This design was run with a modified .lib file in place of the original IHP SG13G2 PDK's. Gate delays, capacitances and power were changed (see the excerpt below), so these are not the results of the original IHP SG13G2. The PDK's .lef, .gds and wire RC files are unchanged.

## src/rtl/ac_pkg.sv

```systemverilog
// ac_pkg: opcodes, rotate-FSM states and {E,Q} rotate helpers for the accumulator.
package ac_pkg;
  localparam int AC_XW = 64;
  typedef enum logic [3:0] {
    AC_OP_NOP  = 4'd0,
    AC_OP_LD   = 4'd1,
    AC_OP_INC  = 4'd2,
    AC_OP_CLA  = 4'd3,
    AC_OP_CLE  = 4'd4,
    AC_OP_CMA  = 4'd5,
    AC_OP_CME  = 4'd6,
    AC_OP_ADD  = 4'd7,
    AC_OP_AND  = 4'd8,
    AC_OP_CIR  = 4'd9,
    AC_OP_CIL  = 4'd10,
    AC_OP_CIRN = 4'd11,
    AC_OP_CILN = 4'd12
  } ac_op_e;
  typedef enum logic {ST_IDLE, ST_ROT} ac_st_e;
  // Rotate the low n bits of x ({E,Q} zero-extended) by one place.
  function automatic logic [AC_XW-1:0] rot_r(input logic [AC_XW-1:0] x, input int n);
    logic [AC_XW-1:0] m;
    m = (AC_XW'(1) << n) - AC_XW'(1);
    return ((x >> 1) | (AC_XW'(x[0]) << (n - 1))) & m;
  endfunction
  function automatic logic [AC_XW-1:0] rot_l(input logic [AC_XW-1:0] x, input int n);
    logic [AC_XW-1:0] m;
    m = (AC_XW'(1) << n) - AC_XW'(1);
    return ((x << 1) | AC_XW'(x[n-1])) & m;
  endfunction
endpackage

```

## src/rtl/ac_rot_seq.sv

```systemverilog
// ac_rot_seq: IDLE/ROT counter FSM pacing the multi-cycle rotate-by-N.
module ac_rot_seq
  import ac_pkg::*;
#(
  parameter int SHAMT_W = 4
) (
  input  logic               CLK,
  input  logic               CLR,
  input  logic               i_start,
  input  logic               i_dir,
  input  logic [SHAMT_W-1:0] i_shamt,
  output logic               o_step_en,
  output logic               o_dir,
  output logic               o_busy,
  output logic               o_done_rot
);
  ac_st_e             r_st, w_st_nxt;
  logic [SHAMT_W-1:0] r_cnt, w_cnt_nxt;
  logic               r_dir, w_dir_nxt;
  always_ff @(posedge CLK or posedge CLR) begin
    if (CLR) begin
      r_st  <= ST_IDLE;
      r_cnt <= '0;
      r_dir <= 1'b0;
    end else begin
      r_st  <= w_st_nxt;
      r_cnt <= w_cnt_nxt;
      r_dir <= w_dir_nxt;
    end
  end
  always_comb begin
    w_st_nxt  = r_st;
    w_cnt_nxt = r_cnt;
    w_dir_nxt = r_dir;
    if (r_st == ST_IDLE && i_start) begin
      w_st_nxt  = ST_ROT;
      w_cnt_nxt = i_shamt;
      w_dir_nxt = i_dir;
    end else if (r_st == ST_ROT) begin
      w_cnt_nxt = r_cnt - SHAMT_W'(1);
      w_st_nxt  = (r_cnt == SHAMT_W'(1)) ? ST_IDLE : ST_ROT;
    end
  end
  assign o_busy     = (r_st == ST_ROT);
  assign o_step_en  = o_busy;
  assign o_dir      = r_dir;
  assign o_done_rot = o_busy && (r_cnt == SHAMT_W'(1));
endmodule

```

## src/rtl/ac_alu_reg.sv

```systemverilog
// ac_alu_reg: WIDTH-bit accumulator with extend bit, ALU ops and rotate-by-N sequencer.
// Define AC_OVF_FLAG_EN to add the sticky overflow output V.
module ac_alu_reg
  import ac_pkg::*;
#(
  parameter int WIDTH   = 16,
  parameter int SHAMT_W = 4
) (
  input  logic               CLK,
  input  logic               CLR,
  input  logic [3:0]         OP,
  input  logic               OP_VALID,
  input  logic [WIDTH-1:0]   DATA,
  input  logic [SHAMT_W-1:0] SHAMT,
  output logic [WIDTH-1:0]   Q,
  output logic               E,
  output logic               BUSY,
  output logic               DONE,
  output logic               ZERO,
  output logic               NEG
`ifdef AC_OVF_FLAG_EN
  ,
  output logic               V
`endif
);
  logic [WIDTH-1:0] r_q, w_inc;
  logic             r_e, r_done;
  logic [WIDTH:0]   w_nxt, w_sum, w_rr, w_rl;
  logic [AC_XW-1:0] w_ex;
  logic             w_acc, w_rot_start, w_step, w_dir, w_busy, w_last;
  assign w_acc       = OP_VALID && !w_busy;
  assign w_rot_start = w_acc && (OP == AC_OP_CIRN || OP == AC_OP_CILN) && (SHAMT != '0);
  assign w_ex        = AC_XW'({r_e, r_q});
  assign w_rr        = (WIDTH+1)'(rot_r(w_ex, WIDTH + 1));
  assign w_rl        = (WIDTH+1)'(rot_l(w_ex, WIDTH + 1));
  assign w_sum       = {1'b0, r_q} + {1'b0, DATA};
  assign w_inc       = r_q + WIDTH'(1);
  ac_rot_seq #(.SHAMT_W(SHAMT_W)) u_seq (
    .CLK       (CLK),
    .CLR       (CLR),
    .i_start   (w_rot_start),
    .i_dir     (OP == AC_OP_CILN),
    .i_shamt   (SHAMT),
    .o_step_en (w_step),
    .o_dir     (w_dir),
    .o_busy    (w_busy),
    .o_done_rot(w_last)
  );
  always_comb begin
    w_nxt = {r_e, r_q};
    if (w_step) w_nxt = w_dir ? w_rl : w_rr;
    else if (w_acc)
      case (OP)
        AC_OP_LD:  w_nxt = {r_e, DATA};
        AC_OP_INC: w_nxt = {r_e, w_inc};
        AC_OP_CLA: w_nxt = {r_e, {WIDTH{1'b0}}};
        AC_OP_CLE: w_nxt = {1'b0, r_q};
        AC_OP_CMA: w_nxt = {r_e, ~r_q};
        AC_OP_CME: w_nxt = {~r_e, r_q};
        AC_OP_ADD: w_nxt = w_sum;
        AC_OP_AND: w_nxt = {r_e, r_q & DATA};
        AC_OP_CIR: w_nxt = w_rr;
        AC_OP_CIL: w_nxt = w_rl;
        default:   w_nxt = {r_e, r_q};
      endcase
  end
  always_ff @(posedge CLK or posedge CLR) begin
    if (CLR) begin
      r_q    <= '0;
      r_e    <= 1'b0;
      r_done <= 1'b0;
    end else begin
      {r_e, r_q} <= w_nxt;
      r_done     <= (w_acc && !w_rot_start) || w_last;
    end
  end
`ifdef AC_OVF_FLAG_EN
  logic r_v, w_v_set, w_v_clr;
  assign w_v_set = w_acc && (
      (OP == AC_OP_ADD && r_q[WIDTH-1] == DATA[WIDTH-1] && w_sum[WIDTH-1] != r_q[WIDTH-1]) ||
      (OP == AC_OP_INC && !r_q[WIDTH-1] && w_inc[WIDTH-1]));
  assign w_v_clr = w_acc && (OP == AC_OP_CLA || OP == AC_OP_LD);
  always_ff @(posedge CLK or posedge CLR) begin
    if (CLR) r_v <= 1'b0;
    else     r_v <= w_v_clr ? 1'b0 : (r_v | w_v_set);
  end
  assign V = r_v;
`endif
  assign Q    = r_q;
  assign E    = r_e;
  assign BUSY = w_busy;
  assign DONE = r_done;
  assign ZERO = (r_q == '0);
  assign NEG  = r_q[WIDTH-1];
endmodule

```

## config.mk

```make
export PLATFORM = ihp-sg13g2
export DESIGN_NAME = ac_alu_reg
export DESIGN_NICKNAME = d
export VERILOG_FILES = /design/src/rtl/ac_pkg.sv /design/src/rtl/ac_rot_seq.sv /design/src/rtl/ac_alu_reg.sv
export SDC_FILE = /design/constraint.sdc
export NUM_CORES = 1
export LEC_CHECK = 0
export ABC_AREA = 1
export BUFFER_PORTS_ARGS = -buffer_cell sg13g2_buf_1
export CAP_MARGIN = 10
export CORE_MARGIN = 20
export CORE_UTILIZATION = 50
export CTS_BUF_LIST = sg13g2_buf_2 sg13g2_buf_4 sg13g2_buf_8
export DETAILED_ROUTE_END_ITERATION = 7
export GPL_TIMING_DRIVEN = 0
export LIB_FILES = /design/modified/sg13g2_stdcell_typ_1p20V_25C.lib
export PLACE_DENSITY = 0.75
export SYNTH_ARGS = -nofsm -noshare
export SYNTH_HDL_FRONTEND = slang
export SYNTH_SLANG_ARGS = --single-unit
```

## constraint.sdc

```tcl
create_clock -name CLK -period 4.1 [get_ports CLK]
set_input_delay 0 -clock CLK [delete_from_list [all_inputs] [get_ports CLK]]
set_output_delay 0 -clock CLK [all_outputs]
set_load 0.005 [all_outputs]
```

## ihp-sg13g2_excerpts/config.mk

```make
# From ihp-sg13g2/config.mk (excerpt)
# The design's config.mk overrides what is set with ?=.
export DONT_USE_CELLS += \
sg13g2_lgcp_1 \
sg13g2_sighold \
sg13g2_slgcp_1 \
sg13g2_dfrbp_2
export IO_PLACER_V ?= Metal2
export IO_PLACER_H ?= Metal3
export CORE_MARGIN ?= 17.5
export PLACE_DENSITY ?= 0.65
export MIN_ROUTING_LAYER    ?= Metal2
export MAX_ROUTING_LAYER    ?= Metal5
```

## ihp-sg13g2_excerpts/tech.lef

```lef
# From ihp-sg13g2/lef/sg13g2_tech.lef (excerpt)
LAYER Metal1
  TYPE ROUTING ;
  DIRECTION HORIZONTAL ;
  PITCH 0.42 ;
  WIDTH 0.16 ;
END Metal1
LAYER Metal2
  TYPE ROUTING ;
  DIRECTION VERTICAL ;
  PITCH 0.48 ;
  WIDTH 0.20 ;
END Metal2
LAYER Metal3
  TYPE ROUTING ;
  DIRECTION HORIZONTAL ;
  PITCH 0.42 ;
  WIDTH 0.20 ;
END Metal3
LAYER Metal4
  TYPE ROUTING ;
  DIRECTION VERTICAL ;
  PITCH 0.48 ;
  WIDTH 0.20 ;
END Metal4
LAYER Metal5
  TYPE ROUTING ;
  DIRECTION HORIZONTAL ;
  PITCH 0.42 ;
  WIDTH 0.20 ;
END Metal5
# From ihp-sg13g2/lef/sg13g2_stdcell.lef (excerpt)
SITE CoreSite
  CLASS CORE ;
  SIZE 0.48 BY 3.78 ;
END CoreSite
```

## ihp-sg13g2_excerpts/setRC.tcl

```tcl
# From ihp-sg13g2/setRC.tcl (excerpt)
# kohm/um and pF/um, for estimates until the routed wires are extracted.
set_layer_rc -layer Metal2 -resistance 2.53519E-03 -capacitance 1.69121E-04
set_layer_rc -layer Metal3 -resistance 1.54329E-03 -capacitance 1.82832E-04
set_layer_rc -layer Metal4 -resistance 6.31424E-04 -capacitance 1.66454E-04
set_layer_rc -layer Metal5 -resistance 6.84051E-04 -capacitance 8.57431E-05
set_wire_rc -signal -resistance 2.07259E-03 -capacitance 1.73072E-04
set_wire_rc -clock -resistance 2.48603E-03 -capacitance 1.44812E-04
```

## ihp-sg13g2_excerpts/modified/cells.lib

```liberty
/* modified .lib (not the original values) */
/* Excerpt of the modified library that the flow read. Cells: for some kinds of gate, the type with
   the most total area after synthesis of run 1. It also covers part of the worst setup path after
   layout of run 1. Delay tables are given for some arcs of that path, cut to the rows and columns
   near its slews and loads. Where several tables fit an arc's edges, the slowest sets its delay;
   tables that set no delay on this path are left out. The other tables are samples, cut to their
   first index points. Everything else is left out. */
/* /design/modified/sg13g2_stdcell_typ_1p20V_25C.lib (modified) */
library (sg13g2_stdcell_typ_1p20V_25C) {
  delay_model : table_lookup;
  capacitive_load_unit (1,pf);
  leakage_power_unit : "1pW";
  time_unit : "1ns";
  voltage_unit : "1V";
  input_threshold_pct_fall : 50;
  input_threshold_pct_rise : 50;
  nom_voltage : 1.2;
  output_threshold_pct_fall : 50;
  output_threshold_pct_rise : 50;
  slew_lower_threshold_pct_fall : 20;
  slew_lower_threshold_pct_rise : 20;
  slew_upper_threshold_pct_fall : 80;
  slew_upper_threshold_pct_rise : 80;
  power_lut_template (POWER_7x7ds1) {
    variable_1 : input_transition_time;
    variable_2 : total_output_net_capacitance;
  }
  lu_table_template (TIMING_DELAY_7x7ds1) {
    variable_1 : input_net_transition;
    variable_2 : total_output_net_capacitance;
  }
  power_lut_template (passive_POWER_7x1ds1) {
    variable_1 : input_transition_time;
  }
  cell (sg13g2_a21oi_1) {
    area : 9.072;
    cell_leakage_power : 88.1473;
    pin (Y) {
      direction : "output";
      function : "!((A1*A2)+B1)";
      max_capacitance : 0.3;
    }
    pin (A1) {
      direction : "input";
      capacitance : 0.00283308;
      rise_capacitance : 0.00280676;
      fall_capacitance : 0.0028594;
    }
    pin (A2) {
      direction : "input";
      capacitance : 0.00286652;
      rise_capacitance : 0.00291007;
      fall_capacitance : 0.00282297;
    }
    pin (B1) {
      direction : "input";
      capacitance : 0.00270559;
      rise_capacitance : 0.00277187;
      fall_capacitance : 0.00263932;
    }
  }
  cell (sg13g2_a21oi_2) {
    area : 14.5152;
    pin (Y) {
      direction : "output";
      function : "!((A1*A2)+B1)";
      max_capacitance : 0.6;
      timing () {
        related_pin : "B1";
        timing_sense : negative_unate;
        timing_type : combinational;
        when : "(A1 * !A2)";
        cell_rise (TIMING_DELAY_7x7ds1) {
          index_1 ("0.0186, 0.0966");
          index_2 ("0.001, 0.0468");
          values ( \
            "0.0474351, 0.209094", \
            "0.0779441, 0.250672" \
          );
        }
      }
    }
    pin (A1) {
      direction : "input";
      capacitance : 0.00546426;
      rise_capacitance : 0.00541262;
      fall_capacitance : 0.00551588;
    }
    pin (A2) {
      direction : "input";
      capacitance : 0.00571546;
      rise_capacitance : 0.00580108;
      fall_capacitance : 0.00562985;
    }
    pin (B1) {
      direction : "input";
      capacitance : 0.0053017;
      rise_capacitance : 0.00543475;
      fall_capacitance : 0.00516865;
    }
  }
  cell (sg13g2_and2_1) {
    area : 9.072;
    cell_leakage_power : 100.455;
    pin (X) {
      direction : "output";
      function : "(A*B)";
      max_capacitance : 0.3;
      timing () {
        related_pin : "A";
        timing_sense : positive_unate;
        timing_type : combinational;
        cell_rise (TIMING_DELAY_7x7ds1) {
          index_1 ("0.0186, 0.0966, 0.174");
          index_2 ("0.001, 0.0234, 0.039");
          values ( \
            "0.100772, 0.205325, 0.271753", \
            "0.149701, 0.255732, 0.322045", \
            "0.181809, 0.289096, 0.355753" \
          );
        }
      }
    }
    pin (A) {
      direction : "input";
      capacitance : 0.00241543;
      rise_capacitance : 0.00241715;
      fall_capacitance : 0.0024137;
    }
    pin (B) {
      direction : "input";
      capacitance : 0.00240931;
      rise_capacitance : 0.00246002;
      fall_capacitance : 0.0023586;
    }
  }
  cell (sg13g2_buf_16) {
    area : 45.36;
    pin (X) {
      direction : "output";
      function : "A";
      max_capacitance : 4.8;
      timing () {
        related_pin : "A";
        timing_sense : positive_unate;
        timing_type : combinational;
        cell_rise (TIMING_DELAY_7x7ds1) {
          index_1 ("0.0966, 0.174");
          index_2 ("0.001, 0.3744, 0.624");
          values ( \
            "0.14884, 0.268354, 0.338263", \
            "0.187661, 0.310381, 0.37998" \
          );
        }
      }
    }
    pin (A) {
      direction : "input";
      capacitance : 0.0175614;
      rise_capacitance : 0.0178559;
      fall_capacitance : 0.0172669;
    }
  }
  cell (sg13g2_buf_4) {
    area : 14.5152;
    cell_leakage_power : 222.654;
    pin (X) {
      direction : "output";
      function : "A";
      max_capacitance : 1.2;
    }
    pin (A) {
      direction : "input";
      capacitance : 0.00381321;
      rise_capacitance : 0.00397498;
      fall_capacitance : 0.00365146;
    }
  }
  cell (sg13g2_dfrbpq_1) {
    area : 48.9888;
    cell_leakage_power : 234.837;
    pin (Q) {
      direction : "output";
      function : "IQ";
      max_capacitance : 0.3;
      timing () {
        related_pin : "CLK";
        timing_sense : non_unate;
        timing_type : rising_edge;
        cell_rise (TIMING_DELAY_7x7ds1) {
          index_1 ("0.0186, 0.0966");
          index_2 ("0.001, 0.0234");
          values ( \
            "0.181322, 0.257005", \
            "0.224904, 0.301254" \
          );
        }
      }
    }
    pin (CLK) {
      direction : "input";
      capacitance : 0.00271429;
      rise_capacitance : 0.00290996;
      fall_capacitance : 0.002486;
      internal_power () {
        rise_power (passive_POWER_7x1ds1) {
          index_1 ("0.0186, 0.0966");
          values ( \
            "0.00729089, 0.00703593" \
          );
        }
      }
    }
    pin (D) {
      direction : "input";
      capacitance : 0.00139123;
      rise_capacitance : 0.00138134;
      fall_capacitance : 0.00140113;
    }
    pin (RESET_B) {
      direction : "input";
      capacitance : 0.00498493;
      rise_capacitance : 0.00499466;
      fall_capacitance : 0.00497681;
    }
    ff (IQ,IQN) {
      clear : "RESET_B'";
      clocked_on : "CLK";
      next_state : "D";
    }
  }
  cell (sg13g2_inv_1) {
    area : 5.4432;
    cell_leakage_power : 23.9412;
    pin (Y) {
      direction : "output";
      function : "!(A)";
      max_capacitance : 0.3;
      internal_power () {
        related_pin : "A";
        rise_power (POWER_7x7ds1) {
          index_1 ("0.0186, 0.0966, 0.174");
          index_2 ("0.001, 0.0234");
          values ( \
            "0.000986941, 0.00126914", \
            "0.000986648, 0.00111205", \
            "0.00110591, 0.00107585" \
          );
        }
      }
    }
    pin (A) {
      direction : "input";
      capacitance : 0.00295347;
      rise_capacitance : 0.00300678;
      fall_capacitance : 0.00290018;
    }
  }
  cell (sg13g2_inv_2) {
    area : 7.2576;
    pin (Y) {
      direction : "output";
      function : "!(A)";
      max_capacitance : 0.6;
      timing () {
        related_pin : "A";
        timing_sense : negative_unate;
        timing_type : combinational;
        cell_fall (TIMING_DELAY_7x7ds1) {
          index_1 ("0.0966, 0.174, 0.3294");
          index_2 ("0.001, 0.0468");
          values ( \
            "0.0571442, 0.195806", \
            "0.0717469, 0.252487", \
            "0.0900678, 0.337133" \
          );
        }
      }
    }
    pin (A) {
      direction : "input";
      capacitance : 0.00584513;
      rise_capacitance : 0.00594969;
      fall_capacitance : 0.00574055;
    }
  }
  cell (sg13g2_nand2_1) {
    area : 7.2576;
    cell_leakage_power : 32.4982;
    pin (Y) {
      direction : "output";
      function : "!(A*B)";
      max_capacitance : 0.3;
    }
    pin (A) {
      direction : "input";
      capacitance : 0.00242418;
      rise_capacitance : 0.00245922;
      fall_capacitance : 0.00238914;
    }
    pin (B) {
      direction : "input";
      capacitance : 0.00250162;
      rise_capacitance : 0.00260067;
      fall_capacitance : 0.00240257;
    }
  }
  cell (sg13g2_nand3_1) {
    area : 9.072;
    pin (Y) {
      direction : "output";
      function : "!(A*B*C)";
      max_capacitance : 0.3;
      timing () {
        related_pin : "B";
        timing_sense : negative_unate;
        timing_type : combinational;
        cell_fall (TIMING_DELAY_7x7ds1) {
          index_1 ("0.0966, 0.174, 0.3294");
          index_2 ("0.001, 0.0234, 0.039");
          values ( \
            "0.156223, 0.439438, 0.623574", \
            "0.189981, 0.501584, 0.688935", \
            "0.235498, 0.607798, 0.809696" \
          );
        }
      }
    }
    pin (A) {
      direction : "input";
      capacitance : 0.00241901;
      rise_capacitance : 0.00244922;
      fall_capacitance : 0.00238879;
    }
    pin (B) {
      direction : "input";
      capacitance : 0.00252797;
      rise_capacitance : 0.00261652;
      fall_capacitance : 0.00243942;
    }
    pin (C) {
      direction : "input";
      capacitance : 0.0025025;
      rise_capacitance : 0.00260421;
      fall_capacitance : 0.0024008;
    }
  }
  cell (sg13g2_nor2_1) {
    area : 7.2576;
    cell_leakage_power : 32.3402;
    pin (Y) {
      direction : "output";
      function : "!(A+B)";
      max_capacitance : 0.3;
      timing () {
        related_pin : "B";
        timing_sense : negative_unate;
        timing_type : combinational;
        cell_fall (TIMING_DELAY_7x7ds1) {
          index_1 ("0.0186, 0.0966");
          index_2 ("0.001, 0.0234");
          values ( \
            "0.0239132, 0.0803773", \
            "0.0470842, 0.130561" \
          );
        }
      }
      internal_power () {
        related_pin : "B";
        rise_power (POWER_7x7ds1) {
          index_1 ("0.0186, 0.0966, 0.174");
          index_2 ("0.001, 0.0234, 0.039");
          values ( \
            "0.00167468, 0.00198792, 0.0019898", \
            "0.00161214, 0.00179802, 0.00182465", \
            "0.00172767, 0.00178143, 0.00179571" \
          );
        }
      }
    }
    pin (A) {
      direction : "input";
      capacitance : 0.00291905;
      rise_capacitance : 0.00289169;
      fall_capacitance : 0.00294641;
    }
    pin (B) {
      direction : "input";
      capacitance : 0.0028023;
      rise_capacitance : 0.00287306;
      fall_capacitance : 0.00273153;
    }
  }
  cell (sg13g2_o21ai_1) {
    area : 9.072;
    cell_leakage_power : 73.4512;
    pin (Y) {
      direction : "output";
      function : "!((A1+A2)*B1)";
      max_capacitance : 0.3;
      timing () {
        related_pin : "A1";
        timing_sense : negative_unate;
        timing_type : combinational;
        cell_rise (TIMING_DELAY_7x7ds1) {
          index_1 ("0.0186, 0.0966");
          index_2 ("0.001, 0.0234");
          values ( \
            "0.0875624, 0.292951", \
            "0.124906, 0.335402" \
          );
        }
      }
    }
    pin (A1) {
      direction : "input";
      capacitance : 0.00360756;
      rise_capacitance : 0.00370667;
      fall_capacitance : 0.00350844;
    }
    pin (A2) {
      direction : "input";
      capacitance : 0.00357444;
      rise_capacitance : 0.00377447;
      fall_capacitance : 0.00337442;
    }
    pin (B1) {
      direction : "input";
      capacitance : 0.0034343;
      rise_capacitance : 0.00353059;
      fall_capacitance : 0.00333801;
    }
  }
  cell (sg13g2_xnor2_1) {
    area : 14.5152;
    cell_leakage_power : 97.3835;
    pin (Y) {
      direction : "output";
      function : "!(A^B)";
      max_capacitance : 0.3;
      timing () {
        related_pin : "B";
        timing_sense : positive_unate;
        timing_type : combinational;
        when : "A";
        cell_rise (TIMING_DELAY_7x7ds1) {
          index_1 ("0.0186, 0.0966");
          index_2 ("0.001, 0.0234");
          values ( \
            "0.0837284, 0.165922", \
            "0.123407, 0.207454" \
          );
        }
      }
    }
    pin (A) {
      direction : "input";
      capacitance : 0.004385;
      rise_capacitance : 0.00441088;
      fall_capacitance : 0.00435911;
    }
    pin (B) {
      direction : "input";
      capacitance : 0.00396888;
      rise_capacitance : 0.0039855;
      fall_capacitance : 0.00395227;
    }
  }
}
```

(results with the modified .lib)
### The excerpt's cells in the synthesized netlist of run 1

Instances and area
* dfrbpq_1: number 24, total area 1175.7 um2
* nor2_1: number 138, total area 1001.5 um2
* inv_1: number 105, total area 571.5 um2
* a21oi_1: number 52, total area 471.7 um2
* nand2_1: number 27, total area 196.0 um2
* buf_4: number 10, total area 145.2 um2
* xnor2_1: number 9, total area 130.6 um2
* nand3_1: number 7, total area 63.5 um2
* o21ai_1: number 7, total area 63.5 um2
* inv_2: number 7, total area 50.8 um2
* buf_16: number 1, total area 45.4 um2
* and2_1: number 3, total area 27.2 um2
* a21oi_2: number 1, total area 14.5 um2
* other types (17): number 184, total area 1832.8 um2
* all cells: number 575, total area 5790.1 um2

### Slew, load and delay along the final worst setup path of run 1

Extracted parasitics: loads include the wires, and delays are computed at the effective capacitance, not at the whole load.

* kind: register to register
* launch clock arrival: 0.3401 ns

Arc by arc
* dfrbpq_1: timing arc CLK -> Q, edge in and out rise -> rise, input wire delay 0.0000 ns, slew at the input 0.0832 ns, load 0.0229 pF, cell delay 0.2917 ns, arrival at the output 0.6319 ns
* buf_16: timing arc A -> X, edge in and out rise -> rise, input wire delay 0.0004 ns, slew at the input 0.1155 ns, load 0.0159 pF, cell delay 0.1631 ns, arrival at the output 0.7954 ns
* buf_1: timing arc A -> X, edge in and out rise -> rise, input wire delay 0.0002 ns, slew at the input 0.0361 ns, load 0.0397 pF, cell delay 0.2678 ns, arrival at the output 1.0634 ns
* nand3_1: timing arc B -> Y, edge in and out rise -> fall, input wire delay 0.0001 ns, slew at the input 0.2653 ns, load 0.0101 pF, cell delay 0.3582 ns, arrival at the output 1.4217 ns
* nor2_2: timing arc B -> Y, edge in and out fall -> rise, input wire delay 0.0001 ns, slew at the input 0.2659 ns, load 0.0157 pF, cell delay 0.1604 ns, arrival at the output 1.5822 ns
* inv_2: timing arc A -> Y, edge in and out rise -> fall, input wire delay 0.0002 ns, slew at the input 0.1334 ns, load 0.0103 pF, cell delay 0.0962 ns, arrival at the output 1.6786 ns
* nor3_2: timing arc C -> Y, edge in and out fall -> rise, input wire delay 0.0001 ns, slew at the input 0.0656 ns, load 0.0164 pF, cell delay 0.1430 ns, arrival at the output 1.8218 ns
* nand2_2: timing arc A -> Y, edge in and out rise -> fall, input wire delay 0.0002 ns, slew at the input 0.1524 ns, load 0.0178 pF, cell delay 0.2129 ns, arrival at the output 2.0348 ns
* nor3_2: timing arc C -> Y, edge in and out fall -> rise, input wire delay 0.0003 ns, slew at the input 0.1642 ns, load 0.0167 pF, cell delay 0.1743 ns, arrival at the output 2.2094 ns
* nand2_2: timing arc A -> Y, edge in and out rise -> fall, input wire delay 0.0003 ns, slew at the input 0.1646 ns, load 0.0109 pF, cell delay 0.1770 ns, arrival at the output 2.3867 ns
* nor2_2: timing arc B -> Y, edge in and out fall -> rise, input wire delay 0.0001 ns, slew at the input 0.1296 ns, load 0.0162 pF, cell delay 0.1270 ns, arrival at the output 2.5138 ns
* nand2_2: timing arc A -> Y, edge in and out rise -> fall, input wire delay 0.0002 ns, slew at the input 0.1073 ns, load 0.0087 pF, cell delay 0.1404 ns, arrival at the output 2.6544 ns
* nor2_2: timing arc B -> Y, edge in and out fall -> rise, input wire delay 0.0000 ns, slew at the input 0.1016 ns, load 0.0144 pF, cell delay 0.1110 ns, arrival at the output 2.7654 ns
* nand2_2: timing arc A -> Y, edge in and out rise -> fall, input wire delay 0.0001 ns, slew at the input 0.1025 ns, load 0.0101 pF, cell delay 0.1456 ns, arrival at the output 2.9112 ns
* nor2_2: timing arc B -> Y, edge in and out fall -> rise, input wire delay 0.0001 ns, slew at the input 0.1066 ns, load 0.0094 pF, cell delay 0.0920 ns, arrival at the output 3.0032 ns
* xnor2_1: timing arc B -> Y, edge in and out rise -> rise, input wire delay 0.0001 ns, slew at the input 0.0772 ns, load 0.0042 pF, cell delay 0.1253 ns, arrival at the output 3.1286 ns
* nor2_1: timing arc B -> Y, edge in and out rise -> fall, input wire delay 0.0000 ns, slew at the input 0.0884 ns, load 0.0078 pF, cell delay 0.0693 ns, arrival at the output 3.1979 ns
* nor4_2: timing arc D -> Y, edge in and out fall -> rise, input wire delay 0.0001 ns, slew at the input 0.0628 ns, load 0.0070 pF, cell delay 0.1224 ns, arrival at the output 3.3204 ns
* inv_2: timing arc A -> Y, edge in and out rise -> fall, input wire delay 0.0001 ns, slew at the input 0.1342 ns, load 0.0072 pF, cell delay 0.0858 ns, arrival at the output 3.4063 ns
* a21oi_2: timing arc B1 -> Y, edge in and out fall -> rise, input wire delay 0.0001 ns, slew at the input 0.0585 ns, load 0.0080 pF, cell delay 0.0884 ns, arrival at the output 3.4949 ns
* nor2b_2: timing arc A -> Y, edge in and out rise -> fall, input wire delay 0.0001 ns, slew at the input 0.0746 ns, load 0.0060 pF, cell delay 0.0459 ns, arrival at the output 3.5409 ns
* nor2b_2: timing arc A -> Y, edge in and out fall -> rise, input wire delay 0.0000 ns, slew at the input 0.0388 ns, load 0.0036 pF, cell delay 0.0480 ns, arrival at the output 3.5889 ns
* nor2b_1: timing arc A -> Y, edge in and out rise -> fall, input wire delay 0.0000 ns, slew at the input 0.0397 ns, load 0.0036 pF, cell delay 0.0375 ns, arrival at the output 3.6264 ns

* data arrival time: 3.6265 ns
* required time: 4.3173 ns
* setup slack: 0.6908 ns

(results with the modified .lib)
==> metrics.yaml, run 1 <==
sta:
  timing.final.crit_period_ns: 3.409
  period_share_pct: 83.15
  setup-tns-final_ns: 0
  drv_fanout: 0
  setup_viol: 0
  worst_pin_slew_ns: 0.4400
  slew_violations: 0
  finClkSkew_ns: 0.01257
  grt_setup_unrepaired: "false"
  finalHoldViolations: 0
  fin_ws_ns: 0.6908
  slew_headroom_pct: 82.45
  timing.hold.ws_ns: 0.04294
  max_freq_mhz: 293.3
floorplan:
  fp.dieH_um: 147.6
  design.core.area_mm2: 0.01092
  rows: 27
  io_pins: 48
  nWellTaps: 0
  dieArea_mm2: 0.02179
  initial_core_util_pct: 53.01
  die_width_um: 147.6
synthesis:
  synth_compound_area_share_pct: 17.96
  synth_top_flop_cell: "dfrbpq_1"
  yosys-top-cells-count: "138 x nor2_1, 105 x inv_1, 52 x a21oi_1, 52 x nor3_1, 40 x a22oi_1"
  syn_avg_cell_area_um2: 10.07
  synth_cell_types: 30
  yosys.area.top_type_share_pct: 20.31
  synthXorXnorAreaFrac_pct: 3.008
  synth_comb_area_leader: "simple AND/OR/NAND/NOR gates"
  netlist_top_cells_area: "dfrbpq_1 20%, nor2_1 17%, inv_1 9.9%, a21oi_1 8.1%, nor3_1 8.1%"
  syn_nets: 602
  synth-simple-area-share_pct: 42.15
  synth_most_common_cell: "nor2_1"
  synth_mux_area_share_pct: 0
  synthCells: 575
  yosysSeqAreaShare_pct: 20.31
  synth_top_area_cell: "dfrbpq_1"
  netlist_area_mm2: 0.005792
  ys_seq_elements: 24
  yosysWarnings: 1
clock_network:
  clk_latency_ns: 0.34
  post-cts-setup-buffers: 0
  clkTransAtPathRegs_ns: 0.08
  cts_htree_levels: 2
  clkSinkCount: 24
  numCtsBuffers: 5
  cts_tree: "done"
  root_buffer: "buf_4"
  cts_buffer_depth: 2
setup_path:
  ff2ff_path_depth: 22
  cpPeakStageDelay_ns: 0.36
  cpLargestDelayFamily: "simple AND/OR/NAND/NOR gates"
  r2r_setup_slack_ns: 0.69
  cp-start-kind: "flip-flop"
  cp.arrival_ns: 3.63
  critPathBufInv: 4
  r2r_end: "Q[15]$_DFFE_PP0P_"
  critPathCaptureType: "flip-flop"
  critical_path.max_fanout: 8
  path_cells: "buf_16 > buf_1 > nand3_1 > nor2_2 > inv_2 > nor3_2 > nand2_2 > nor3_2 > nand2_2 > nor2_2 > nand2_2 > nor2_2 > nand2_2 > nor2_2 > xnor2_1 > nor2_1 > nor4_2 > inv_2 > a21oi_2 > nor2b_2 > nor2b_2 > nor2b_1"
  critical_path_class: "reg2reg"
  critical_path_depth: 22
  cp_slowest_cell: "nand3_1"
  required_ns: 4.32
  r2r-start: "Q[1]$_DFFE_PP0P_"
global_routing:
  grt_first_pass_wirelength_mm: 23.70
  grt_max_degree: 9
  track_usage_pct: 9.225
  grt_overflow: 0
  first_global_vias: 3898
  antenna_found_initial: 0
placement:
  post-place-cells: 649
  dp_slack_ns: 0.5612
  dp_hpwl_mm: 12.00
  gp_congestion: 0.4880
  io_buffers: 47
final_layout:
  final_util_pct: 59.04
  finalNetCount: 686
  syn_to_final_growth_pct: 11.37
  fillers: 698
  diodes: 0
  drive_gt1_share_pct: 6.545
  stdcell_count: 657
routing:
  wire_per_inst_um: 22.73
  routed_via_density: 6.129
  ant_nets: 0
  drtIter0Drc: 231
  first_pass_iters: 4
  vias: 4027
  drc: 0
  drt-total-wl_mm: 14.94
outcome:
  run_status: "complete, no violations"
hold_path:
  worstHoldEndpoint: "u_seq.r_cnt[2]$_DFFE_PP0P_"
  hold_path_depth: 3
  hold_class: "in2reg"
  min_from: "SHAMT[2]"
power:
  power_density_mw_per_mm2: 227.6
  ir_worst_vdd_v: 0.002126
  p_leak_uw: 0.1714
job:
  maxCapViolations: 0
worst register-to-register path, stage by stage (launching register included):
cell	delay, ns
dfrbpq_1	0.29
buf_16	0.16
buf_1	0.27
nand3_1	0.36
nor2_2	0.16
inv_2	0.10
nor3_2	0.14
nand2_2	0.21
nor3_2	0.17
nand2_2	0.18
nor2_2	0.13
nand2_2	0.14
nor2_2	0.11
nand2_2	0.15
nor2_2	0.09
xnor2_1	0.13
nor2_1	0.07
nor4_2	0.12
inv_2	0.09
a21oi_2	0.09
nor2b_2	0.05
nor2b_2	0.05
nor2b_1	0.04
area by class of cell:
class                           instances  area (µm²)  share of cell area, %
Clock buffer                            5       72.58                  1.125
Inverter                              112       622.3                  9.648
Timing Repair Buffer                   77       586.1                  9.086
Sequential cell                        24        1176                  18.23
Multi-Input combinational cell        409        3656                  56.68
Buffer                                 30       337.5                  5.232
what timing repair did:
action | in CTS | in global routing
hold buffers | 3 | 0
resized for setup | 0 | 0
hold endpoints to repair | 3 | 0
metrics by stage:
step / cell area (µm²) / power, µW
2_1_floorplan: 5792 / 1051
3_3_place_gp: 6133 / 1288
3_5_place_dp: 6329 / 1351
4_1_cts: 6450 / 1456
5_1_grt: 6450 / 1601
6_report: 6450 / 1468
power by group:
| group | internal [µW] | switching [µW] |
|---|---|---|
| Clock | 38.2 | 58.3 |
| Sequential | 314 | 68.4 |
| Combinational | 356 | 633 |
| Total | 708 | 759 |
placed cells by master, fill, tap and decap left out, types with 2 or more instances in the layout:
master,count
nor2_2,4
xnor2_1,9
inv_1,105
a221oi_1,3
buf_4,15
nor3_1,52
and2_1,3
nand2_1,27
xor2_1,3
o21ai_1,7
nand3_1,7
dfrbpq_1,24
nor2b_2,3
nand4_1,3
nor2b_1,34
nor3_2,2
a22oi_1,40
nor4_1,11
dlygate4sd3_1,3
a21oi_1,52
buf_1,88
nand2_2,4
nand2b_1,3
inv_2,7
buf_2,5
nor2_1,138
layer usage:
metal	part of all wire (%)	routed length [µm]	up-vias	track usage [%]
Metal1	-	-	2029	-
Metal2	49	7360	1769	23.04
Metal3	43	6392	224	14.23
Metal4	7.8	1164	5	0.8099
Metal5	0.12	18	-	0
how the worst max path moves through the flow:
stage	from	endpoint	slack [ns]
after global placement	Q[1]$_DFFE_PP0P_	Q[15]$_DFFE_PP0P_	1.26
after CTS	Q[1]$_DFFE_PP0P_	Q[15]$_DFFE_PP0P_	0.76
final	Q[1]$_DFFE_PP0P_	Q[15]$_DFFE_PP0P_	0.69
after global routing	Q[1]$_DFFE_PP0P_	Q[15]$_DFFE_PP0P_	0.39
after floorplan	Q[1]$_DFFE_PP0P_	Q[15]$_DFFE_PP0P_	1.54
after detailed placement	OP[3]	Q[9]$_DFFE_PP0P_	0.56
sequential cells by signal, indices dropped and copies added, names as in the netlist:
signal	cells
DONE	1
u_seq.o_dir	1
Q	16
E	1
u_seq.r_cnt	4
u_seq.o_busy	1
kinds of logic after synthesis:
kind of cell | after synthesis
flip-flops | 24
AO/OA/AOI/OAI | 104
AND/OR/NAND/NOR | 293
buffers and inverters | 142
XOR/XNOR | 12
Power figures use the tool's default switching activity.
==> run 2, diff against run 1 <==
--- a/config.mk
+++ b/config.mk
@@ -14,7 +14,7 @@
 export DETAILED_ROUTE_END_ITERATION = 7
 export GPL_TIMING_DRIVEN = 0
 export LIB_FILES = /design/modified/sg13g2_stdcell_typ_1p20V_25C.lib
-export PLACE_DENSITY = 0.75
+export PLACE_DENSITY = 0.78
 export SYNTH_ARGS = -nofsm -noshare
 export SYNTH_HDL_FRONTEND = slang
 export SYNTH_SLANG_ARGS = --single-unit
==> constraint.sdc (replaced) <==
create_clock -name CLK -period 2.7 [get_ports CLK]
set_input_delay 0 -clock CLK [delete_from_list [all_inputs] [get_ports CLK]]
set_output_delay 0 -clock CLK [all_outputs]
set_load 0.005 [all_outputs]
(results with the modified .lib)
==> metrics.yaml, run 2 (same netlist as run 1, synthesis figures left out) <==
sta:
  slew_headroom_pct: 81.95  # was 82.45%
  grt_setup_unrepaired: "true"  # was false
  slew_violations: 0  # unchanged
  finalHoldViolations: 0  # unchanged
  period_share_pct: 97.04  # was 83.15%
  timing.final.crit_period_ns: 2.620  # was 3.409 ns
  worst_pin_slew_ns: 0.4525  # was 0.4400 ns
  setup_viol: 0  # unchanged
  setup-tns-final_ns: 0  # unchanged
  timing.hold.ws_ns: 0.08621  # was 0.04294 ns
  max_freq_mhz: 381.7  # was 293.3 MHz
  drv_fanout: 0  # unchanged
  finClkSkew_ns: 0.007282  # was 0.01257 ns
  fin_ws_ns: 0.07981  # was 0.6908 ns
setup_path:
  critical_path_class: "reg2reg"  # unchanged
  ff2ff_path_depth: 20  # was 22
  required_ns: 2.92  # was 4.32 ns
  critical_path.max_fanout: 7  # was 8
  cp.arrival_ns: 2.84  # was 3.63 ns
  cp-start-kind: "flip-flop"  # unchanged
  critPathCaptureType: "flip-flop"  # unchanged
clock_network:
  root_buffer: "buf_4"  # unchanged
  cts_htree_levels: 2  # unchanged
  clk_latency_ns: 0.33  # was 0.34 ns
  numCtsBuffers: 5  # unchanged
  clkTransAtPathRegs_ns: 0.08  # about the same
  cts_buffer_depth: 2  # unchanged
  clkSinkCount: 24  # unchanged
  cts_tree: "done"  # unchanged
global_routing:
  grt_first_pass_wirelength_mm: 23.93  # was 23.70 mm
  first_global_vias: 3951  # was 3,898
  antenna_found_initial: 0  # unchanged
  track_usage_pct: 9.363  # was 9.225%
  grt_overflow: 0  # unchanged
  grt_max_degree: 9  # unchanged
power:
  p_seq_share_pct: 25.1  # was 26.1%
  intPower_uw: 1130  # was 708.4 µW
  power.share.switching_pct: 51.70  # was 51.73%
  power_uw: 2339  # was 1468 µW
  switchingPower_uw: 1209  # was 759.3 µW
  p_clk_share_pct: 6.0  # was 6.6%
  power_density_mw_per_mm2: 339.4  # was 227.6 mW/mm²
  combinationalPowerShare_pct: 68.8  # was 67.4%
  p_leak_uw: 0.1629  # was 0.1714 µW
  ir_worst_vdd_v: 0.003699  # was 0.002126 V
placement:
  dp_hpwl_mm: 11.61  # was 12.00 mm
  post-place-cells: 649  # unchanged
  dp_slack_ns: -0.8468  # was 0.5612 ns
  gp_congestion: 0.4881  # was 0.4880
  io_buffers: 47  # unchanged
final_layout:
  stdcell_count: 700  # was 657
  drive_gt1_share_pct: 10.57  # was 6.545%
  diodes: 0  # unchanged
  register_area_mm2: 0.001181  # was 0.001176 mm²
  mostFrequentLayoutCell: "nor2_1"  # unchanged
  largest_reg_flops: 16  # unchanged
  mostFrequentLayoutCells: "131 x nor2_1, 125 x buf_1, 100 x inv_1"  # was 138 x nor2_1, 105 x inv_1, 88 x buf_1
  finalNetCount: 729  # was 686
  fillers: 638  # was 698
  syn_to_final_growth_pct: 18.98  # was 11.37%
  multi_input_area_mm2: 0.003749  # was 0.003656 mm²
routing:
  vias: 4283  # was 4,027
  routed_via_density: 6.119  # was 6.129
  routed.top_layer: "Metal5"  # unchanged
  wire_per_inst_um: 22.22  # was 22.73 µm
  first_pass_iters: 4  # unchanged
  wl_metal2_mm: 7.431  # was 7.360 mm
  drt-total-wl_mm: 15.55  # was 14.94 mm
  drc: 0  # unchanged
  wl_metal3_mm: 6.571  # was 6.392 mm
  route.metal4.wl_mm: 1.441  # was 1.164 mm
  ant_nets: 0  # unchanged
  drtIter0Drc: 353  # was 231
outcome:
  run_status: "complete, no violations"  # unchanged
floorplan:
  fp.dieH_um: 147.6  # unchanged
  dieArea_mm2: 0.02179  # unchanged
  rows: 27  # unchanged
  nWellTaps: 0  # unchanged
  initial_core_util_pct: 53.01  # unchanged
  die_width_um: 147.6  # unchanged
  design.core.area_mm2: 0.01092  # unchanged
  io_pins: 48  # unchanged
hold_path:
  hold_class: "in2reg"  # unchanged
  hold_path_depth: 5  # was 3
job:
  maxCapViolations: 0  # unchanged
## run 2: path summary, 6_finish.rpt
check                                              to  slack [ns]                        from
max                                 Q[15]$_DFFE_PP0P_        0.08            Q[2]$_DFFE_PP0P_
min                                    DONE$_DFF_PP0_        0.09                    OP_VALID
max reg2reg                         Q[15]$_DFFE_PP0P_        0.08            Q[2]$_DFFE_PP0P_
min reg2reg                u_seq.r_cnt[2]$_DFFE_PP0P_        0.41  u_seq.r_cnt[2]$_DFFE_PP0P_
max in group asynchronous              DONE$_DFF_PP0_        1.90                         CLR
min in group asynchronous           Q[15]$_DFFE_PP0P_        0.21                         CLR
## run 2: power by group through the flow
stage | Sequential (µW) | Combinational, µW | Clock [µW]
2_1_floorplan | 568 | 1030 | 0
3_3_place_gp | 580 | 1370 | 0
3_5_place_dp | 588 | 1450 | 0
4_1_cts | 579 | 1500 | 147
5_1_grt | 602 | 1790 | 159
6_report | 588 | 1610 | 141
## run 2: critical path: stages, from the launching register on
cell and delay [ns]:
dfrbpq_2 0.28, nand3_1 0.27, nor2_2 0.13, inv_2 0.09, nor3_2 0.12, nand2_2 0.17, nor3_2 0.14, nand2_2 0.17
nor2_2 0.10, nand2_2 0.14, nor2_2 0.09, nand2_2 0.13, nor2_2 0.09, xnor2_1 0.13, nor2_2 0.06, nor4_2 0.11
inv_2 0.08, a21oi_2 0.08, nor2b_2 0.05, nor2b_2 0.05, nor2b_1 0.04
## run 2: area by class of cell
class	instances	area share [%]
Multi-Input combinational cell	409	54.40
Sequential cell	24	17.14
Timing Repair Buffer	121	13.64
Inverter	112	9.426
Buffer	29	4.344
Clock buffer	5	1.053
## run 2: layer usage
metal   vias up  track usage, %
Metal1     2115               -
Metal2     1896           22.98
Metal3      259           14.99
Metal4       13          0.5115
Metal5        -               0
## run 2: metrics by stage
| step | area (µm²) | util (%) |
|---|---|---|
| finish | 6891 | 63.08 |
| global route | 6891 | 63.08 |
| CTS | 6650 | 60.87 |
| detailed placement | 6329 | 57.93 |
| global placement | 6133 | 56.14 |
| floorplan | 5792 | - |
## run 2: timing repair
item | CTS | global route
hold buffers | 4 | 0
gates resized for setup | 15 | 29
endpoints found under the setup margin | 15 | 14
setup buffers | 23 | 23
endpoints found under the hold margin | 4 | 0
pin swaps | 7 | 13
==> run 3, diff against run 2 <==
--- a/config.mk
+++ b/config.mk
@@ -15,6 +15,7 @@
 export GPL_TIMING_DRIVEN = 0
 export LIB_FILES = /design/modified/sg13g2_stdcell_typ_1p20V_25C.lib
 export PLACE_DENSITY = 0.78
+export REMOVE_ABC_BUFFERS = 1
 export SYNTH_ARGS = -nofsm -noshare
 export SYNTH_HDL_FRONTEND = slang
 export SYNTH_SLANG_ARGS = --single-unit
(results with the modified .lib)
==> metrics.yaml, run 3 (same netlist as run 1, synthesis figures left out) <==
global_routing:
  first_global_vias: 4178  # was 3,951
  grt_overflow: 0  # unchanged
  grt_first_pass_wirelength_mm: 26.63  # was 23.93 mm
  track_usage_pct: 10.56  # was 9.363%
  grt_max_degree: 9  # unchanged
  antenna_found_initial: 0  # unchanged
clock_network:
  cts_htree_levels: 2  # unchanged
  cts_tree: "done"  # unchanged
  clk_latency_ns: 0.35  # was 0.33 ns
  cts_buffer_depth: 2  # unchanged
  clkTransAtPathRegs_ns: 0.10  # was 0.08 ns
  clkSinkCount: 24  # unchanged
  numCtsBuffers: 5  # unchanged
  root_buffer: "buf_4"  # unchanged
power:
  power_uw: 2369  # was 2339 µW
  p_clk_share_pct: 6.4  # was 6.0%
  power_density_mw_per_mm2: 335.8  # was 339.4 mW/mm²
  combinationalPowerShare_pct: 67.1  # was 68.8%
  switchingPower_uw: 1262  # was 1209 µW
  ir_worst_vdd_v: 0.004288  # was 0.003699 V
  p_seq_share_pct: 26.5  # was 25.1%
  power.share.switching_pct: 53.28  # was 51.70%
  intPower_uw: 1107  # was 1130 µW
  p_leak_uw: 0.1542  # was 0.1629 µW
sta:
  timing.hold.ws_ns: 0.05956  # was 0.08621 ns
  finClkSkew_ns: 0.01664  # was 0.007282 ns
  max_freq_mhz: 351.9  # was 381.7 MHz
  period_share_pct: 105.3  # was 97.04%
  finalHoldViolations: 0  # unchanged
  timing.final.crit_period_ns: 2.842  # was 2.620 ns
  grt_setup_unrepaired: "true"  # unchanged
  drv_fanout: 0  # unchanged
  setup-tns-final_ns: -0.3418  # was 0 ns
  fin_ws_ns: -0.1419  # was 0.07981 ns
  worst_pin_slew_ns: 0.4594  # was 0.4525 ns
  slew_headroom_pct: 81.68  # was 81.95%
  slew_violations: 0  # unchanged
  setup_viol: 4  # was 0
routing:
  first_pass_iters: 5  # was 4
  drtIter0Drc: 585  # was 353
  routed_via_density: 6.408  # was 6.119
  drt-total-wl_mm: 17.22  # was 15.55 mm
  ant_nets: 0  # unchanged
  vias: 4511  # was 4,283
  drc: 0  # unchanged
  wire_per_inst_um: 24.46  # was 22.22 µm
final_layout:
  diodes: 0  # unchanged
  largest_reg_flops: 16  # unchanged
  mostFrequentLayoutCell: "buf_1"  # was nor2_1
  drive_gt1_share_pct: 13.64  # was 10.57%
  fillers: 651  # was 638
  mostFrequentLayoutCells: "133 x buf_1, 130 x nor2_1, 96 x inv_1"  # was 131 x nor2_1, 125 x buf_1, 100 x inv_1
  finalNetCount: 733  # was 729
  final_util_pct: 64.57  # was 63.08%
  syn_to_final_growth_pct: 21.80  # was 18.98%
hold_path:
  hold_class: "in2reg"  # unchanged
setup_path:
  cp.arrival_ns: 3.02  # was 2.84 ns
  critical_path_class: "reg2reg"  # unchanged
  critPathCaptureType: "flip-flop"  # unchanged
  critical_path.max_fanout: 6  # was 7
  required_ns: 2.88  # was 2.92 ns
  cp-start-kind: "flip-flop"  # unchanged
floorplan:
  nWellTaps: 0  # unchanged
  io_pins: 48  # unchanged
  fp.dieH_um: 147.6  # unchanged
  rows: 27  # unchanged
  initial_core_util_pct: 53.01  # unchanged
  die_width_um: 147.6  # unchanged
  design.core.area_mm2: 0.01092  # unchanged
  dieArea_mm2: 0.02179  # unchanged
placement:
  io_buffers: 47  # unchanged
  dp_hpwl_mm: 11.44  # was 11.61 mm
  gp_congestion: 0.5152  # was 0.4881
job:
  maxCapViolations: 0  # unchanged
outcome:
  violations: "setup timing"
  run_status: "finished with violations"  # was complete, no violations
run 3: changes by cell type in the layout (fill, tap and decap cells not counted), sizes merged:
cell	before	now
buf	151	155
run 3: timing repair:
| item | in CTS | in global routing |
|---|---|---|
| gates resized for setup | 34 | 49 |
| hold endpoints to repair | 4 | 0 |
| setup endpoints to repair | 17 | 15 |
| pin swaps | 11 | 18 |
| setup buffers | 69 | 18 |
| hold buffers | 4 | 0 |
run 3: final timing paths:
path / from / to / slack (ns) / depth (start not counted)
worst max-delay path: Q[2]$_DFFE_PP0P_ / Q[5]$_DFFE_PP0P_ / -0.14 / 19
worst min-delay path: OP_VALID / DONE$_DFF_PP0_ / 0.06 / 5
worst max register to register: Q[2]$_DFFE_PP0P_ / Q[5]$_DFFE_PP0P_ / -0.14 / 19
worst min register to register: u_seq.r_cnt[2]$_DFFE_PP0P_ / u_seq.r_cnt[2]$_DFFE_PP0P_ / 0.40 / 2
max in group asynchronous: CLR / u_seq.r_cnt[2]$_DFFE_PP0P_ / 1.42 / 5
min in group asynchronous: CLR / Q[9]$_DFFE_PP0P_ / 0.22 / 3
run 3: area by class of cell:
type	count	area [µm²]	area share, %
Clock buffer	5	72.58	1.029
Inverter	112	645.9	9.156
Multi-Input combinational cell	409	3894	55.20
Sequential cell	24	1183	16.77
Timing Repair Buffer	154	1259	17.85
run 3: metal layers:
metal   wire length [µm]  vias up  GRT usage, %
Metal4              2543       23         2.813
Metal2              7890     1965         26.81
Metal1                 -     2123             -
Metal3              6634      400         14.53
Metal5               150        -             0
run 3: power by group through the flow:
stage / combinational [µW] / sequential, µW / clock [µW]
floorplan: 807 / 674 / 0
global placement: 1060 / 755 / 0
detailed placement: 1310 / 625 / 0
CTS: 1430 / 625 / 155
global route: 1760 / 646 / 169
finish: 1590 / 629 / 151
run 3: per-stage QoR:
| step | cell area (µm²) | cells | setup WS [ns] |
|---|---|---|---|
| final | 7054 | 704 | -0.1419 |
| after global routing | 7054 | 704 | -0.2903 |
| after CTS | 6868 | 709 | -0.07790 |
| after detailed placement | 6100 | 634 | -0.9865 |
| after global placement | 5795 | 592 | -0.9092 |
| after floorplan | 5454 | 545 | 0.1377 |
run 3: critical path, stage by stage, from the launching register on:
cell and delay, ns:
dfrbpq_2 0.28, nand3_1 0.27, nor2_2 0.15, inv_2 0.11
buf_1 0.17, buf_8 0.15, buf_1 0.11, buf_1 0.13
buf_1 0.13, buf_1 0.13, buf_1 0.13, buf_1 0.13
buf_1 0.15, nor2_2 0.10, nor2_1 0.06, nor3_1 0.10
nor3_1 0.09, a21oi_1 0.09, inv_1 0.08, a22oi_1 0.11
